==> src/rtl/seq_div_pkg.sv <==
// Shared types and helpers for the sequential signed divider.
// Helpers work on a 32-bit container; callers sign- or zero-extend
// narrower operands in and keep the low bits they need.
package seq_div_pkg;

  localparam int unsigned MAX_W = 32;

  typedef enum logic [1:0] {
    IDLE = 2'd0,
    DIV  = 2'd1,
    FIX  = 2'd2,
    ZERO = 2'd3
  } state_e;

  // Two's-complement negate; the low W bits are the W-bit negation.
  function automatic logic [MAX_W-1:0] neg_tc(input logic [MAX_W-1:0] v);
    return ~v + MAX_W'(1);
  endfunction

  // Magnitude of a sign-extended value; |most-negative| comes out unsigned.
  function automatic logic [MAX_W-1:0] mag_s(input logic [MAX_W-1:0] v);
    return v[MAX_W-1] ? neg_tc(v) : v;
  endfunction

endpackage

==> src/rtl/udiv_step.sv <==
// One radix-2 restoring division iteration on unsigned magnitudes.
module udiv_step #(
  parameter int W = 8
) (
  input  logic [W:0]   rem_i,
  input  logic         bit_i,
  input  logic [W-1:0] dvs_i,
  output logic [W:0]   rem_o,
  output logic         q_o
);

  logic [W+1:0] shifted;
  logic [W+1:0] trial;

  // Shift in the next dividend bit and keep the trial difference if non-negative.
  always_comb begin
    shifted = {rem_i, bit_i};
    trial   = shifted - {2'b00, dvs_i};
    q_o     = ~trial[W+1];
    rem_o   = q_o ? trial[W:0] : shifted[W:0];
  end

endmodule

==> src/rtl/seq_signed_divider.sv <==
// Multi-cycle signed divider: restoring division on magnitudes, one
// quotient bit per clock, then a one-cycle sign-fix. Truncates toward zero.
module seq_signed_divider
  import seq_div_pkg::*;
#(
  parameter  int Operand_Width = 8,
  localparam int Count_Width   = $clog2(Operand_Width + 1)
) (
  input  logic                     clk,
  input  logic                     rst_n,
  input  logic                     start,
  input  logic [Operand_Width-1:0] Dividend,
  input  logic [Operand_Width-1:0] Divisor,
  output logic                     busy,
  output logic                     done,
  output logic [Operand_Width-1:0] Quotient,
  output logic [Operand_Width-1:0] Remainder,
  output logic                     div_by_zero,
  output logic                     overflow
);

  localparam int W = Operand_Width;
  localparam logic [W-1:0] MOST_NEG = {1'b1, {(W-1){1'b0}}};

  state_e               state_q, state_d;
  logic                 sign_dd_q, sign_dd_d;
  logic                 sign_dv_q, sign_dv_d;
  logic                 ovf_pend_q, ovf_pend_d;
  logic [W-1:0]         quo_q, quo_d;
  logic [W-1:0]         dvs_q, dvs_d;
  logic [W:0]           rem_q, rem_d;
  logic [Count_Width-1:0] cnt_q, cnt_d;
  logic [W-1:0]         quotient_q, quotient_d;
  logic [W-1:0]         remainder_q, remainder_d;
  logic                 busy_q, busy_d;
  logic                 done_q, done_d;
  logic                 dbz_q, dbz_d;
  logic                 ovf_q, ovf_d;

  logic [W:0]           step_rem;
  logic                 step_bit;
  logic [MAX_W-1:0]     dvd_mag, dvs_mag, quo_neg, rem_neg;

  udiv_step #(.W(W)) u_step (
    .rem_i (rem_q),
    .bit_i (quo_q[W-1]),
    .dvs_i (dvs_q),
    .rem_o (step_rem),
    .q_o   (step_bit)
  );

  // Magnitudes of the live operands and negations of the working registers.
  always_comb begin
    dvd_mag = mag_s(MAX_W'($signed(Dividend)));
    dvs_mag = mag_s(MAX_W'($signed(Divisor)));
    quo_neg = neg_tc(MAX_W'(quo_q));
    rem_neg = neg_tc(MAX_W'(rem_q[W-1:0]));
  end

  // Next-state and datapath control for the divider FSM.
  // quo_q starts as |Dividend| and shifts out its MSB while quotient bits enter
  // at the LSB; in ZERO it still holds |Dividend|, which rebuilds the Remainder.
  always_comb begin
    state_d     = state_q;
    sign_dd_d   = sign_dd_q;
    sign_dv_d   = sign_dv_q;
    ovf_pend_d  = ovf_pend_q;
    quo_d       = quo_q;
    dvs_d       = dvs_q;
    rem_d       = rem_q;
    cnt_d       = cnt_q;
    quotient_d  = quotient_q;
    remainder_d = remainder_q;
    busy_d      = busy_q;
    done_d      = 1'b0;
    dbz_d       = dbz_q;
    ovf_d       = ovf_q;
    case (state_q)
      IDLE: begin
        if (start) begin
          sign_dd_d  = Dividend[W-1];
          sign_dv_d  = Divisor[W-1];
          quo_d      = dvd_mag[W-1:0];
          dvs_d      = dvs_mag[W-1:0];
          rem_d      = '0;
          cnt_d      = Count_Width'(W);
          ovf_pend_d = (Dividend == MOST_NEG) && (Divisor == '1);
          busy_d     = 1'b1;
          state_d    = (Divisor == '0) ? ZERO : DIV;
        end
      end
      DIV: begin
        rem_d = step_rem;
        quo_d = {quo_q[W-2:0], step_bit};
        cnt_d = cnt_q - Count_Width'(1);
        if (cnt_q == Count_Width'(1)) state_d = FIX;
      end
      FIX: begin
        quotient_d  = (sign_dd_q ^ sign_dv_q) ? quo_neg[W-1:0] : quo_q;
        remainder_d = sign_dd_q ? rem_neg[W-1:0] : rem_q[W-1:0];
        ovf_d       = ovf_pend_q;
        dbz_d       = 1'b0;
        done_d      = 1'b1;
        busy_d      = 1'b0;
        state_d     = IDLE;
      end
      ZERO: begin
        quotient_d  = '1;
        remainder_d = sign_dd_q ? quo_neg[W-1:0] : quo_q;
        ovf_d       = 1'b0;
        dbz_d       = 1'b1;
        done_d      = 1'b1;
        busy_d      = 1'b0;
        state_d     = IDLE;
      end
      default: state_d = IDLE;
    endcase
  end

  // State and output registers; reset aborts any operation in flight.
  always_ff @(posedge clk or negedge rst_n) begin
    if (!rst_n) begin
      state_q     <= IDLE;
      sign_dd_q   <= 1'b0;
      sign_dv_q   <= 1'b0;
      ovf_pend_q  <= 1'b0;
      quo_q       <= '0;
      dvs_q       <= '0;
      rem_q       <= '0;
      cnt_q       <= '0;
      quotient_q  <= '0;
      remainder_q <= '0;
      busy_q      <= 1'b0;
      done_q      <= 1'b0;
      dbz_q       <= 1'b0;
      ovf_q       <= 1'b0;
    end else begin
      state_q     <= state_d;
      sign_dd_q   <= sign_dd_d;
      sign_dv_q   <= sign_dv_d;
      ovf_pend_q  <= ovf_pend_d;
      quo_q       <= quo_d;
      dvs_q       <= dvs_d;
      rem_q       <= rem_d;
      cnt_q       <= cnt_d;
      quotient_q  <= quotient_d;
      remainder_q <= remainder_d;
      busy_q      <= busy_d;
      done_q      <= done_d;
      dbz_q       <= dbz_d;
      ovf_q       <= ovf_d;
    end
  end

  assign busy        = busy_q;
  assign done        = done_q;
  assign Quotient    = quotient_q;
  assign Remainder   = remainder_q;
  assign div_by_zero = dbz_q;
  assign overflow    = ovf_q;

endmodule

==> config.mk <==
export PLATFORM = ihp-sg13g2
export DESIGN_NAME = seq_signed_divider
export DESIGN_NICKNAME = d
export VERILOG_FILES = /design/src/rtl/seq_div_pkg.sv /design/src/rtl/udiv_step.sv /design/src/rtl/seq_signed_divider.sv
export SDC_FILE = /design/constraint.sdc
export NUM_CORES = 1
export LEC_CHECK = 0
export BUFFER_PORTS_ARGS = -buffer_cell sg13g2_buf_2
export CAP_MARGIN = 20
export CORE_MARGIN = 17
export CORE_UTILIZATION = 32
export CTS_BUF_LIST = sg13g2_buf_16
export DETAILED_ROUTE_END_ITERATION = 16
export GPL_TIMING_DRIVEN = 0
export PLACE_DENSITY = 0.6
export SLEW_MARGIN = 10
export SYNTH_ARGS = -nofsm -noshare
export SYNTH_HDL_FRONTEND = slang
export SYNTH_SLANG_ARGS = --single-unit
export TNS_END_PERCENT = 1
==> constraint.sdc <==
create_clock -name clk -period 2 [get_ports clk]
set_clock_uncertainty 0.05 [all_clocks]
set_input_delay 0 -clock clk [delete_from_list [all_inputs] [get_ports clk]]
set_output_delay 0 -clock clk [all_outputs]
set_load 0.01 [all_outputs]
==> ihp-sg13g2_excerpts/config.mk <==
# Some lines of ihp-sg13g2/config.mk
# The design's config.mk overrides what is set with ?=.
export DONT_USE_CELLS += \
sg13g2_lgcp_1 \
sg13g2_sighold \
sg13g2_slgcp_1 \
sg13g2_dfrbp_2
export MIN_ROUTING_LAYER    ?= Metal2
export MAX_ROUTING_LAYER    ?= Metal5
==> ihp-sg13g2_excerpts/tech.lef <==
# Some lines of ihp-sg13g2/lef/sg13g2_tech.lef
LAYER Metal1
  TYPE ROUTING ;
  DIRECTION HORIZONTAL ;
  PITCH 0.42 ;
  WIDTH 0.16 ;
END Metal1
LAYER Metal2
  TYPE ROUTING ;
  DIRECTION VERTICAL ;
  PITCH 0.48 ;
  WIDTH 0.20 ;
END Metal2
LAYER Metal3
  TYPE ROUTING ;
  DIRECTION HORIZONTAL ;
  PITCH 0.42 ;
  WIDTH 0.20 ;
END Metal3
LAYER Metal4
  TYPE ROUTING ;
  DIRECTION VERTICAL ;
  PITCH 0.48 ;
  WIDTH 0.20 ;
END Metal4
LAYER Metal5
  TYPE ROUTING ;
  DIRECTION HORIZONTAL ;
  PITCH 0.42 ;
  WIDTH 0.20 ;
END Metal5
# Some lines of ihp-sg13g2/lef/sg13g2_stdcell.lef
SITE CoreSite
  CLASS CORE ;
  SIZE 0.48 BY 3.78 ;
END CoreSite
==> ihp-sg13g2_excerpts/setRC.tcl <==
# Some lines of ihp-sg13g2/setRC.tcl
# Resistance in kohm and capacitance in pF, per um of wire. Final timing uses extracted values instead.
set_layer_rc -layer Metal2 -resistance 2.53519E-03 -capacitance 1.69121E-04
set_layer_rc -layer Metal3 -resistance 1.54329E-03 -capacitance 1.82832E-04
set_layer_rc -layer Metal4 -resistance 6.31424E-04 -capacitance 1.66454E-04
set_layer_rc -layer Metal5 -resistance 6.84051E-04 -capacitance 8.57431E-05
set_wire_rc -signal -resistance 2.07259E-03 -capacitance 1.73072E-04
set_wire_rc -clock -resistance 2.48603E-03 -capacitance 1.44812E-04
==> ihp-sg13g2_excerpts/cells.lib <==
/* Parts of the Liberty data used for synthesis and timing (excerpt, values as in the source). It
   holds, for a selection of cell families, the type with the most total area after synthesis of the
   first run. It also covers part of the worst setup path after synthesis of the first run. Some of
   that path's arcs have their delay table, with only the index points near the path's slews and
   loads. Of an arc's conditions, only those that set its delay on the path are kept. The other
   tables are samples, cut to their first index points. Everything else is left out. */
/* ihp-sg13g2/lib/sg13g2_stdcell_typ_1p20V_25C.lib */
library (sg13g2_stdcell_typ_1p20V_25C) {
  delay_model : table_lookup;
  capacitive_load_unit (1,pf);
  leakage_power_unit : "1pW";
  time_unit : "1ns";
  voltage_unit : "1V";
  input_threshold_pct_fall : 50;
  input_threshold_pct_rise : 50;
  nom_temperature : 25;
  nom_voltage : 1.2;
  output_threshold_pct_fall : 50;
  output_threshold_pct_rise : 50;
  slew_lower_threshold_pct_fall : 20;
  slew_lower_threshold_pct_rise : 20;
  slew_upper_threshold_pct_fall : 80;
  slew_upper_threshold_pct_rise : 80;
  operating_conditions (sg13g2_stdcell_typ_1p20V_25C) {
    process : 1;
    temperature : 25;
    voltage : 1.2;
  }
  lu_table_template (TIMING_DELAY_7x7ds1) {
    variable_1 : input_net_transition;
    variable_2 : total_output_net_capacitance;
  }
  power_lut_template (passive_POWER_7x1ds1) {
    variable_1 : input_transition_time;
  }
  cell (sg13g2_a21oi_1) {
    area : 9.072;
    pin (Y) {
      direction : "output";
      function : "!((A1*A2)+B1)";
      timing () {
        related_pin : "A2";
        timing_sense : negative_unate;
        timing_type : combinational;
        cell_fall (TIMING_DELAY_7x7ds1) {
          index_1 ("0.0186, 0.0966");
          index_2 ("0.001, 0.0234");
          values ( \
            "0.0437264, 0.138243", \
            "0.0725252, 0.175583" \
          );
        }
      }
    }
    pin (A1) {
      direction : "input";
      capacitance : 0.00301392;
    }
    pin (A2) {
      direction : "input";
      capacitance : 0.00304949;
    }
    pin (B1) {
      direction : "input";
      capacitance : 0.00287829;
    }
  }
  cell (sg13g2_buf_16) {
    area : 45.36;
    pin (X) {
      direction : "output";
      function : "A";
      timing () {
        related_pin : "A";
        timing_sense : positive_unate;
        timing_type : combinational;
        cell_rise (TIMING_DELAY_7x7ds1) {
          index_1 ("0.0186, 0.0966");
          index_2 ("0.001, 0.3744");
          values ( \
            "0.0559696, 0.129942", \
            "0.09361, 0.168776" \
          );
        }
      }
    }
    pin (A) {
      direction : "input";
      capacitance : 0.0170499;
    }
  }
  cell (sg13g2_dfrbpq_1) {
    area : 48.9888;
    cell_leakage_power : 510.516;
    pin (Q) {
      direction : "output";
      function : "IQ";
      timing () {
        related_pin : "CLK";
        timing_sense : non_unate;
        timing_type : rising_edge;
        cell_rise (TIMING_DELAY_7x7ds1) {
          index_1 ("0.0186, 0.0966");
          index_2 ("0.001, 0.0234");
          values ( \
            "0.156312, 0.221556", \
            "0.193883, 0.259702" \
          );
        }
      }
    }
    pin (CLK) {
      direction : "input";
      capacitance : 0.00276968;
      internal_power () {
        rise_power (passive_POWER_7x1ds1) {
          index_1 ("0.0186, 0.0966, 0.174");
          values ( \
            "0.0110468, 0.0106605, 0.0106869" \
          );
        }
      }
    }
    pin (D) {
      direction : "input";
      capacitance : 0.00141962;
    }
    pin (RESET_B) {
      direction : "input";
      capacitance : 0.00508666;
    }
    ff (IQ,IQN) {
      clear : "RESET_B'";
      clocked_on : "CLK";
      next_state : "D";
    }
  }
  cell (sg13g2_nand2_1) {
    area : 7.2576;
    cell_leakage_power : 81.2456;
    pin (Y) {
      direction : "output";
      function : "!(A*B)";
    }
    pin (A) {
      direction : "input";
      capacitance : 0.00288593;
    }
    pin (B) {
      direction : "input";
      capacitance : 0.00297812;
    }
  }
  cell (sg13g2_nand2b_2) {
    area : 14.5152;
    pin (Y) {
      direction : "output";
      function : "!(!A_N*B)";
      timing () {
        related_pin : "A_N";
        timing_sense : positive_unate;
        timing_type : combinational;
        cell_rise (TIMING_DELAY_7x7ds1) {
          index_1 ("0.0186, 0.0966");
          index_2 ("0.001, 0.0468");
          values ( \
            "0.0679004, 0.13623", \
            "0.107314, 0.176272" \
          );
        }
      }
    }
    pin (A_N) {
      direction : "input";
      capacitance : 0.00219968;
    }
    pin (B) {
      direction : "input";
      capacitance : 0.00561566;
    }
  }
  cell (sg13g2_o21ai_1) {
    area : 9.072;
    cell_leakage_power : 126.64;
    pin (Y) {
      direction : "output";
      function : "!((A1+A2)*B1)";
      timing () {
        related_pin : "A2";
        timing_sense : negative_unate;
        timing_type : combinational;
        cell_rise (TIMING_DELAY_7x7ds1) {
          index_1 ("0.0186, 0.0966");
          index_2 ("0.001, 0.0234");
          values ( \
            "0.0584838, 0.216364", \
            "0.0878974, 0.251992" \
          );
        }
      }
    }
    pin (A1) {
      direction : "input";
      capacitance : 0.00337155;
    }
    pin (A2) {
      direction : "input";
      capacitance : 0.0033406;
    }
    pin (B1) {
      direction : "input";
      capacitance : 0.00320963;
    }
  }
  cell (sg13g2_xnor2_1) {
    area : 14.5152;
    cell_leakage_power : 194.767;
    pin (Y) {
      direction : "output";
      function : "!(A^B)";
    }
    pin (A) {
      direction : "input";
      capacitance : 0.00562179;
    }
    pin (B) {
      direction : "input";
      capacitance : 0.00508831;
    }
  }
  cell (sg13g2_xor2_1) {
    area : 14.5152;
    pin (X) {
      direction : "output";
      function : "(A^B)";
      timing () {
        related_pin : "B";
        timing_sense : positive_unate;
        timing_type : combinational;
        when : "!A";
        cell_fall (TIMING_DELAY_7x7ds1) {
          index_1 ("0.0966, 0.174");
          index_2 ("0.001, 0.0234");
          values ( \
            "0.112178, 0.174534", \
            "0.133433, 0.197358" \
          );
        }
      }
    }
    pin (A) {
      direction : "input";
      capacitance : 0.00574527;
    }
    pin (B) {
      direction : "input";
      capacitance : 0.00513561;
    }
  }
}
The excerpt's cells in the synthesized netlist of the first run:

Instances and area
* dfrbpq_1: count 54, area of all instances 2645.4 µm²
* xnor2_1: count 34, area of all instances 493.5 µm²
* o21ai_1: count 52, area of all instances 471.7 µm²
* nand2_1: count 45, area of all instances 326.6 µm²
* a21oi_1: count 21, area of all instances 190.5 µm²
* xor2_1: count 13, area of all instances 188.7 µm²
* buf_16: count 1, area of all instances 45.4 µm²
* nand2b_2: count 1, area of all instances 14.5 µm²
* other types (27): count 211, area of all instances 2082.3 µm²
* total: count 432, area of all instances 6458.7 µm²

Worst setup path after synthesis of the first run, arc by arc:

Ideal clock, no wire load.

* path kind: flip-flop to flip-flop
* clock arrival at the launching flip-flop: 0.0000 ns

Arc by arc
* dfrbpq_1: pins CLK to Q, edges rise to rise, input transition 0.0000 ns, load capacitance 0.0173 pF, arc delay 0.1948 ns
* buf_16: pins A to X, edges rise to rise, input transition 0.0798 ns, load capacitance 0.0248 pF, arc delay 0.0903 ns
* nand2b_2: pins A_N to Y, edges rise to rise, input transition 0.0231 ns, load capacitance 0.0140 pF, arc delay 0.0895 ns
* a21oi_1: pins A2 to Y, edges rise to fall, input transition 0.0461 ns, load capacitance 0.0033 pF, arc delay 0.0638 ns
* o21ai_1: pins A1 to Y, edges fall to rise, input transition 0.0468 ns, load capacitance 0.0208 pF, arc delay 0.2173 ns
* nand2_2: pins B to Y, edges rise to fall, input transition 0.2382 ns, load capacitance 0.0029 pF, arc delay 0.0838 ns
* a221oi_1: pins B1 to Y, edges fall to rise, input transition 0.0543 ns, load capacitance 0.0113 pF, arc delay 0.2003 ns
* nand4_1: pins B to Y, edges rise to fall, input transition 0.2084 ns, load capacitance 0.0050 pF, arc delay 0.1581 ns
* xor2_1: pins B to X, edges fall to fall, input transition 0.1147 ns, load capacitance 0.0032 pF, arc delay 0.1232 ns
* o21ai_1: pins A2 to Y, edges fall to rise, input transition 0.0565 ns, load capacitance 0.0014 pF, arc delay 0.0757 ns

* data arrival time: 1.2968 ns
* required time: 1.8218 ns
* path slack: 0.5249 ns

==> summary.txt, run 1 <==
Max Buffers Root-to-Sink - 2
Final nets - 530
Post-CTS Hold Buffers - 0
ys flop type - dfrbpq_1
Yosys top cell by area - dfrbpq_1
Peak Freq - 530 MHz
vias per cell - 6.35
latest clock arrival within the worst-skew pair - 0.16 ns
die width - 176 um
area of the multi-input gates - 3270 um2
antenna violations before repair - 0
CP Capture Type - flip-flop
outcome - finished clean
Remaining Overflow, GRT - 0
P&R area growth vs syn - 15.2%
synthesized area per cell - 15.0 um2
Final Setup Violations - 0
Root Driver - buf_16
Detail Route Antenna Nets - 0
critical path class - reg2reg
Setup crit start kind - flip-flop
worst-path maximum fanout - 8
Final Util - 37.6%
final wirelength - 13300 um
drt pass-1 iters - 4
HPWL after detailed placement - 10800 um
HP Class - in2reg
gr usage total - 5.92%
Slew HR - 85.2%
Final period util - 94.4%
register area - 2650 um2
accumulated negative setup slack - 0 ns
largest cells by area after synthesis - dfrbpq_1 (41%), xnor2_1 (7.6%), o21ai_1 (7.3%)
WP data arrival - 1.88 ns
pwr/cell area - 810 nW/um2
RSZ-0062 raised after global routing - no
min cycle time layout - 1.89 ns
total number of vias - 3245
Tot Pwr - 0.00603 W
Worst-path clk slew - 0.02 ns
drc violations - 0
GPL Wtd Cong - 0.487
Core ar. - 19800 um2
input/output buffers - 37
Starting DRT DRC Count - 168
CTS H-tree lvls - 3
Slew Viols, Final - 0
peak supply drop - 10500 uV
Filler cells - 1282
Post-Synthesis Cells - 432
clock buffers created by TritonCTS - 9
CTS tree - done
Syn Nets - 451
number of max-cap violations - 0
Metal2 GRT Util - 14.5%
final hold vios - 0
share of post-route cells with drive strength above 1 - 13.3%
first-pass GRT wire length - 21400 um
Yosys cell types - 35
post-CTS setup buffer count - 0
Global Route Metal4 Usage - 0.0583%
max-fanout violation count - 0
WL/cell - 26.1 um
largest net degree at the start of global routing - 9
post_cts resized - 0
n_taps - 0
synthesized flop and latch total - 54
antenna diode count - 0
Static Leak - 813 nW
post-synth top area share - 41.0%
Least-Margin Pin Slew - 0.372 ns
Rows - 37
Die H - 176 um
die area - 31000 um2
GR peak layer - Metal2
Seq/Total Area, Yosys - 41.0%
Initial Util - 32.6%
CP required - 2.00 ns
io pins - 39
clk sinks - 54
Yosys warning count - 1
vias in the first global route - 3304
Metal3 usage - 9.67%
Netlist Area Pre-Place - 6460 um2
## layout by cell type (no fill, tap or decap), drive strengths merged, types with 5 or more instances in the layout
master  netlist  layout
a22oi        16      16
nor3         18      18
dfrbpq       54      54
o21ai        52      52
buf          33     110
inv          28      30
nand3         5       5
nand2b       14      14
nand2        46      46
nor4          5       5
nor2b        26      26
xor2         13      13
a21oi        23      23
mux2          9       9
a21o          5       5
nor2         24      24
xnor2        34      34
a221oi        6       6
## metal layers
layer	wire length, um	vias to the layer above
Metal1	-	1660
Metal2	6760	1481
Metal5	0	-
Metal3	6060	104
Metal4	517	0
## flip-flops by register name, indices dropped and copies added, names as in the netlist
name,cells
rem_q,9
Quotient,8
Remainder,8
dvs_q,8
quo_q,8
cnt_q,4
state_q,2
busy,1
div_by_zero,1
done,1
overflow,1
ovf_pend_q,1
sign_dd_q,1
sign_dv_q,1
## cell usage after synthesis, types with 2 or more instances
cell	number
xor2_1	13
mux2_1	9
o21ai_1	52
buf_4	3
buf_1	18
a21oi_2	2
or4_1	3
nor4_1	4
nand2b_1	13
a21o_1	5
dfrbpq_1	54
nand4_1	2
a21oi_1	21
and3_1	2
a22oi_1	16
inv_1	28
and2_1	3
nand3_1	5
nor2b_1	25
nor3_1	18
nor2_1	24
nand3b_1	3
buf_2	6
nand2_1	45
or3_1	3
buf_8	5
xnor2_1	34
a221oi_1	6
or2_1	3
and4_1	2
## worst paths after layout
check,end,start,cells after the start,slack [ns]
max,rem_q[7],state_q[1],10,0.11
min,dvs_q[0],Divisor[0],2,0.02
max reg2reg,rem_q[7],state_q[1],10,0.11
max in group asynchronous,overflow,rst_n,4,1.12
min reg2reg,done,state_q[1],0,0.16
min in group asynchronous,rem_q[8],rst_n,2,0.16
## worst max-delay path, stage by stage, from the launching register on
cell	delay (ns)
dfrbpq_1	0.17
buf_2	0.10
buf_1	0.20
inv_1	0.22
nand2_1	0.31
nor2_1	0.20
o21ai_1	0.11
o21ai_1	0.12
nor2b_1	0.12
or4_1	0.10
or4_1	0.07
## per-stage QoR
step / instance area (um2) / hold slack [ns] / worst slack (ns) / instances
3_3_place_gp: 6790 / 0.145 / 0.288 / 469
3_5_place_dp: 7010 / 0.149 / 0.129 / 498
4_1_cts: 7420 / 0.00766 / 0.109 / 509
5_1_grt: 7440 / 0.00845 / 0.0297 / 511
6_report: 7440 / 0.0171 / 0.112 / 511
2_1_floorplan: 6460 / 0.0470 / 0.525 / 432
## cells by family after synthesis
group / after synthesis / share of synthesized area, %
simple gates: 159 / 21.8
flops: 54 / 41.0
buf+inv: 61 / 8.43
mux: 9 / 2.53
compound gates: 102 / 15.7
xor+xnor: 47 / 10.6
## where the power goes
group          switching, W  internal [W]  total (W)
combinational       0.00147       0.00127    0.00274
sequential         0.000193       0.00213    0.00232
clock              0.000304      0.000657   0.000962
## final cells by class
type | count | share of cell area (%)
clock inverter | 2 | 0.146
multi-input combinational | 317 | 43.9
buffer | 33 | 5.27
inverter | 28 | 2.05
clock buffer | 9 | 5.49
sequential | 54 | 35.6
timing repair buffer | 68 | 7.56
Power figures use the tool's default switching activity.
==> run 2, diff against run 1 <==
--- a/config.mk
+++ b/config.mk
@@ -5,7 +5,7 @@
 export SDC_FILE = /design/constraint.sdc
 export NUM_CORES = 1
 export LEC_CHECK = 0
-export BUFFER_PORTS_ARGS = -buffer_cell sg13g2_buf_2
+export BUFFER_PORTS_ARGS = -buffer_cell sg13g2_buf_4
 export CAP_MARGIN = 20
 export CORE_MARGIN = 17
 export CORE_UTILIZATION = 32
==> run 2 against run 1 <==
  * Core utilization is 1.2 points higher
  * Die area stayed put
  * Via count is 2.2% lower
  * Maximum frequency is 0.98% higher
  * Combinational power is 3% higher
  * Register-to-register slack better by 0.02 ns
  * Count of clock-buffer cells in the layout stayed put
  * Sequential power hardly changed
  * Non-clock buffer count is 3 higher
  * Wire length is 0.93% higher
  * Flip-flop and latch count stayed put
  * Cell count is 0.59% higher
==> summary.txt, run 2 (synthesis results as in run 1) <==
Core ar. - 19800 um2
Filler cells - 1277
outcome - finished clean
total number of vias - 3175
GPL Wtd Cong - 0.474
first-pass GRT wire length - 21500 um
RSZ-0062 raised after global routing - no
critical path class - reg2reg
Placed Cells - 498
WL/cell - 26.2 um
vias in the first global route - 3319
Setup crit start kind - flip-flop
Metal2 Wirelength - 7050 um
Peak Freq - 535 MHz
drt pass-1 iters - 4
register area - 2650 um2
Static Leak - 801 nW
Slew HR - 86.8%
Detail Route Antenna Nets - 0
final instance area - 7680 um2
Slew Viols, Final - 0
Worst-path clk slew - 0.02 ns
Metal3 wire length - 6100 um
Final Setup Violations - 0
CP required - 1.99 ns
area of the multi-input gates - 3270 um2
die area - 31000 um2
Final period util - 93.5%
CTS tree - done
drc violations - 0
P&R area growth vs syn - 18.9%
vias per cell - 6.18
most common cell after layout, fill and taps aside - dfrbpq_1
antenna violations before repair - 0
CTS H-tree lvls - 3
io pins - 39
R2R Setup Slk - 0.13 ns
die width - 176 um
share of post-route cells with drive strength above 1 - 13.2%
Finished Layout Cells - 514
Final nets - 533
HP Class - in2reg
WP data arrival - 1.86 ns
peak supply drop - 8310 uV
Cell Area, Placed - 7210 um2
Starting DRT DRC Count - 149
latest clock arrival within the worst-skew pair - 0.16 ns
antenna diode count - 0
clk sinks - 54
Root Driver - buf_16
Rows - 37
number of max-cap violations - 0
accumulated negative setup slack - 0 ns
Initial Util - 32.6%
clock buffers created by TritonCTS - 9
n_taps - 0
post_cts resized - 0
CP Capture Type - flip-flop
Max Buffers Root-to-Sink - 2
DR WL Metal4 - 307 um
min cycle time layout - 1.87 ns
final hold vios - 0
most flop-heavy register - rem_q
pwr/cell area - 798 nW/um2
largest net degree at the start of global routing - 9
max-fanout violation count - 0
Die H - 176 um
gr usage total - 5.99%
input/output buffers - 37
leading cell types in the layout, fill and taps excluded - dfrbpq_1 (54), o21ai_1 (52), buf_1 (49), nand2_1 (45), buf_4 (40)
max reg flops - 9
final wirelength - 13500 um
HPWL after detailed placement - 10900 um
Remaining Overflow, GRT - 0
Least-Margin Pin Slew - 0.330 ns
worst-path maximum fanout - 8
## run 2: cell count changes in the layout (fill, tap and decap cells not counted)
| cell | previous run | this run |
|---|---|---|
| buf_2 | 44 | 7 |
| buf_4 | 3 | 40 |
| buf_1 | 48 | 49 |
| dlygate4sd3_1 | 0 | 2 |
## run 2: per-layer routing
metal,GRT usage [%],vias up,part of all wire (%)
Metal1,-,1666,-
Metal2,14.5,1441,52
Metal3,9.94,68,45
Metal4,0,0,2.3
Metal5,0,-,0
## run 2: worst paths after layout
| kind | startpoint | end | cells past startpoint |
|---|---|---|---|
| min reg2reg | state_q[1] | done | 0 |
| max in group asynchronous | rst_n | rem_q[1] | 4 |
| max | state_q[1] | rem_q[7] | 10 |
| min in group asynchronous | rst_n | rem_q[8] | 2 |
| min | Divisor[7] | sign_dv_q | 2 |
| max reg2reg | state_q[1] | rem_q[7] | 10 |
## run 2: cell type report
type / instances / share of cell area, %
flip-flops and latches: 54 / 34.4
clock buffers: 9 / 5.31
inverters: 28 / 1.98
multi-input cells: 317 / 42.6
clock inverters: 2 / 0.142
plain buffers: 33 / 5.10
repair buffers: 71 / 10.5
## run 2: critical path: stages, from the launching register on
cell and delay, ns:
dfrbpq_1 0.17, buf_2 0.10, buf_1 0.23, inv_1 0.24, nand2_1 0.24, nor2_1 0.11, o21ai_1 0.08, o21ai_1 0.10
nor2b_1 0.09, or4_1 0.20, or4_1 0.15
## run 2: repair_timing
| action | CTS | global route |
|---|---|---|
| hold buffers | 2 | 0 |
| setup buffers | 0 | 3 |
| endpoints found under the hold margin | 2 | 0 |
| setup endpoints to repair | 0 | 2 |
## run 2: where the power goes
| part | switching (W) | total [W] | internal (W) |
|---|---|---|---|
| logic | 0.00148 | 0.00283 | 0.00136 |
| clock network | 0.000306 | 0.000963 | 0.000657 |
| registers | 0.000205 | 0.00234 | 0.00213 |
## run 2: through the flow
step | util [%] | power [W] | hold slack, ns | setup WS [ns]
after floorplan | - | 0.00432 | 0.0470 | 0.525
after global placement | 35.3 | 0.00499 | 0.146 | 0.289
after detailed placement | 36.4 | 0.00514 | 0.149 | 0.149
after CTS | 38.7 | 0.00612 | 0.00807 | 0.138
after global routing | 38.8 | 0.00653 | 0.0124 | 0.00595
final | 38.8 | 0.00613 | 0.0127 | 0.130
==> run 3, diff against run 2 <==
--- a/config.mk
+++ b/config.mk
@@ -13,6 +13,7 @@
 export DETAILED_ROUTE_END_ITERATION = 16
 export GPL_TIMING_DRIVEN = 0
 export PLACE_DENSITY = 0.6
+export RECOVER_POWER = 100
 export SLEW_MARGIN = 10
 export SYNTH_ARGS = -nofsm -noshare
 export SYNTH_HDL_FRONTEND = slang
==> run 3 against run 2 <==
  * Register-to-register slack about the same
  * Combinational power is 2% lower
  * Critical path depth is 3 higher
  * Setup slack better by 0.0098 ns
  * Core utilization is 0.35 points lower
  * Total power decreased by 1.4%
  * Critical path type unchanged
  * Largest cell class unchanged
==> summary.txt, run 3 (synthesis results as in run 1) <==
critical path class - reg2reg
register area - 2650 um2
largest net degree at the start of global routing - 9
Final period util - 93.0%
Metal2 Wirelength - 7190 um
Cell Area, Placed - 7210 um2
io pins - 39
accumulated negative setup slack - 0 ns
latest clock arrival within the worst-skew pair - 0.16 ns
DR WL Metal4 - 240 um
Remaining Overflow, GRT - 0
drt pass-1 iters - 4
CP Capture Type - flip-flop
Least-Margin Pin Slew - 0.361 ns
clock buffers created by TritonCTS - 9
final hold vios - 0
number of max-cap violations - 0
P&R area growth vs syn - 17.9%
r2r worst-path depth - 13
Max Buffers Root-to-Sink - 2
Die H - 176 um
peak supply drop - 8330 uV
vias in the first global route - 3319
GPL Wtd Cong - 0.474
Metal3 wire length - 6020 um
most common cell after layout, fill and taps aside - buf_1
post_cts resized - 0
vias per cell - 6.14
Root Driver - buf_16
hold path cells - 2
pwr/cell area - 794 nW/um2
Rows - 37
max reg flops - 9
Slew Viols, Final - 0
Static Leak - 801 nW
Initial Util - 32.6%
HP Class - in2reg
Filler cells - 1282
antenna violations before repair - 0
clk sinks - 54
worst-path maximum fanout - 8
reg2reg end - rem_q[1]
final wirelength - 13500 um
CTS H-tree lvls - 3
FF-to-FF Start - rem_q[0]
Peak Freq - 538 MHz
antenna diode count - 0
Setup crit start kind - flip-flop
die area - 31000 um2
WP data arrival - 1.83 ns
Worst-path clk slew - 0.02 ns
Detail Route Antenna Nets - 0
area of the multi-input gates - 3270 um2
outcome - finished clean
n_taps - 0
Final Setup Violations - 0
total number of vias - 3156
Starting DRT DRC Count - 139
first-pass GRT wire length - 21500 um
CTS tree - done
Final nets - 533
die width - 176 um
most flop-heavy register - rem_q
final instance area - 7610 um2
RSZ-0062 raised after global routing - no
share of post-route cells with drive strength above 1 - 8.37%
Slew HR - 85.6%
hold path start - Divisor[7]
gr usage total - 5.99%
R2R Setup Slk - 0.14 ns
WL/cell - 26.2 um
hold path endpoint - sign_dv_q
CP required - 1.97 ns
drc violations - 0
input/output buffers - 37
Core ar. - 19800 um2
max-fanout violation count - 0
HPWL after detailed placement - 10900 um
min cycle time layout - 1.86 ns
leading cell types in the layout, fill and taps excluded - buf_1 (60), dfrbpq_1 (54), o21ai_1 (52), nand2_1 (45), xnor2_1 (34)
[run 3: where the power goes]
| group | total, W | internal [W] | switching, W |
|---|---|---|---|
| registers | 0.00232 | 0.00213 | 0.000193 |
| logic | 0.00276 | 0.00129 | 0.00147 |
| clock network | 0.000965 | 0.000657 | 0.000308 |
[run 3: final cells by class]
cell class              instances  share of cell area (%)
multi-input cells             317                    42.9
clock buffers                   9                    5.36
inverters                      28                    2.00
plain buffers                  33                    5.03
clock inverters                 2                   0.143
repair buffers                 71                    9.77
flip-flops and latches         54                    34.7
[run 3: worst max-delay path by stage]
stage                           from        to  slack [ns]  depth (start not counted)
after floorplan             quo_q[7]  rem_q[6]        0.52                          9
after global placement      quo_q[7]  rem_q[6]        0.29                          9
after detailed placement    rem_q[0]  rem_q[6]        0.15                         10
after CTS                   rem_q[0]  rem_q[0]        0.14                         10
after global routing      state_q[1]  rem_q[7]       0.006                         10
final                       rem_q[0]  rem_q[1]        0.14                         13
[run 3: through the flow]
step	util, %	hold WS, ns	worst slack [ns]	cells	power (W)
final	38.4	0.0115	0.140	514	0.00605
after global routing	38.4	0.0124	0.00595	514	0.00644
after CTS	38.7	0.00807	0.138	511	0.00612
after detailed placement	36.4	0.149	0.149	498	0.00514
after global placement	35.3	0.146	0.289	469	0.00499
after floorplan	-	0.0470	0.525	432	0.00432
[run 3: repair_timing]
item                                    in CTS  in global routing
endpoints found under the setup margin       0                  2
endpoints found under the hold margin        2                  0
hold buffers                                 2                  0
setup buffers                                0                  3
[run 3: routing by layer]
layer | share of wire (%) | GRT usage (%)
Metal2 | 53 | 14.5
Metal5 | 0 | 0
Metal4 | 1.8 | 0
Metal3 | 45 | 9.94
[run 3: worst max-delay path: stages (launching register included)]
cell and delay [ns]:
dfrbpq_1 0.19, buf_8 0.08, buf_1 0.17, nor2b_1 0.16, a21oi_2 0.06, o21ai_1 0.10, buf_1 0.14, buf_1 0.09
and2_1 0.08, buf_1 0.11, o21ai_1 0.15, nor3_1 0.16, xnor2_1 0.09, o21ai_1 0.11
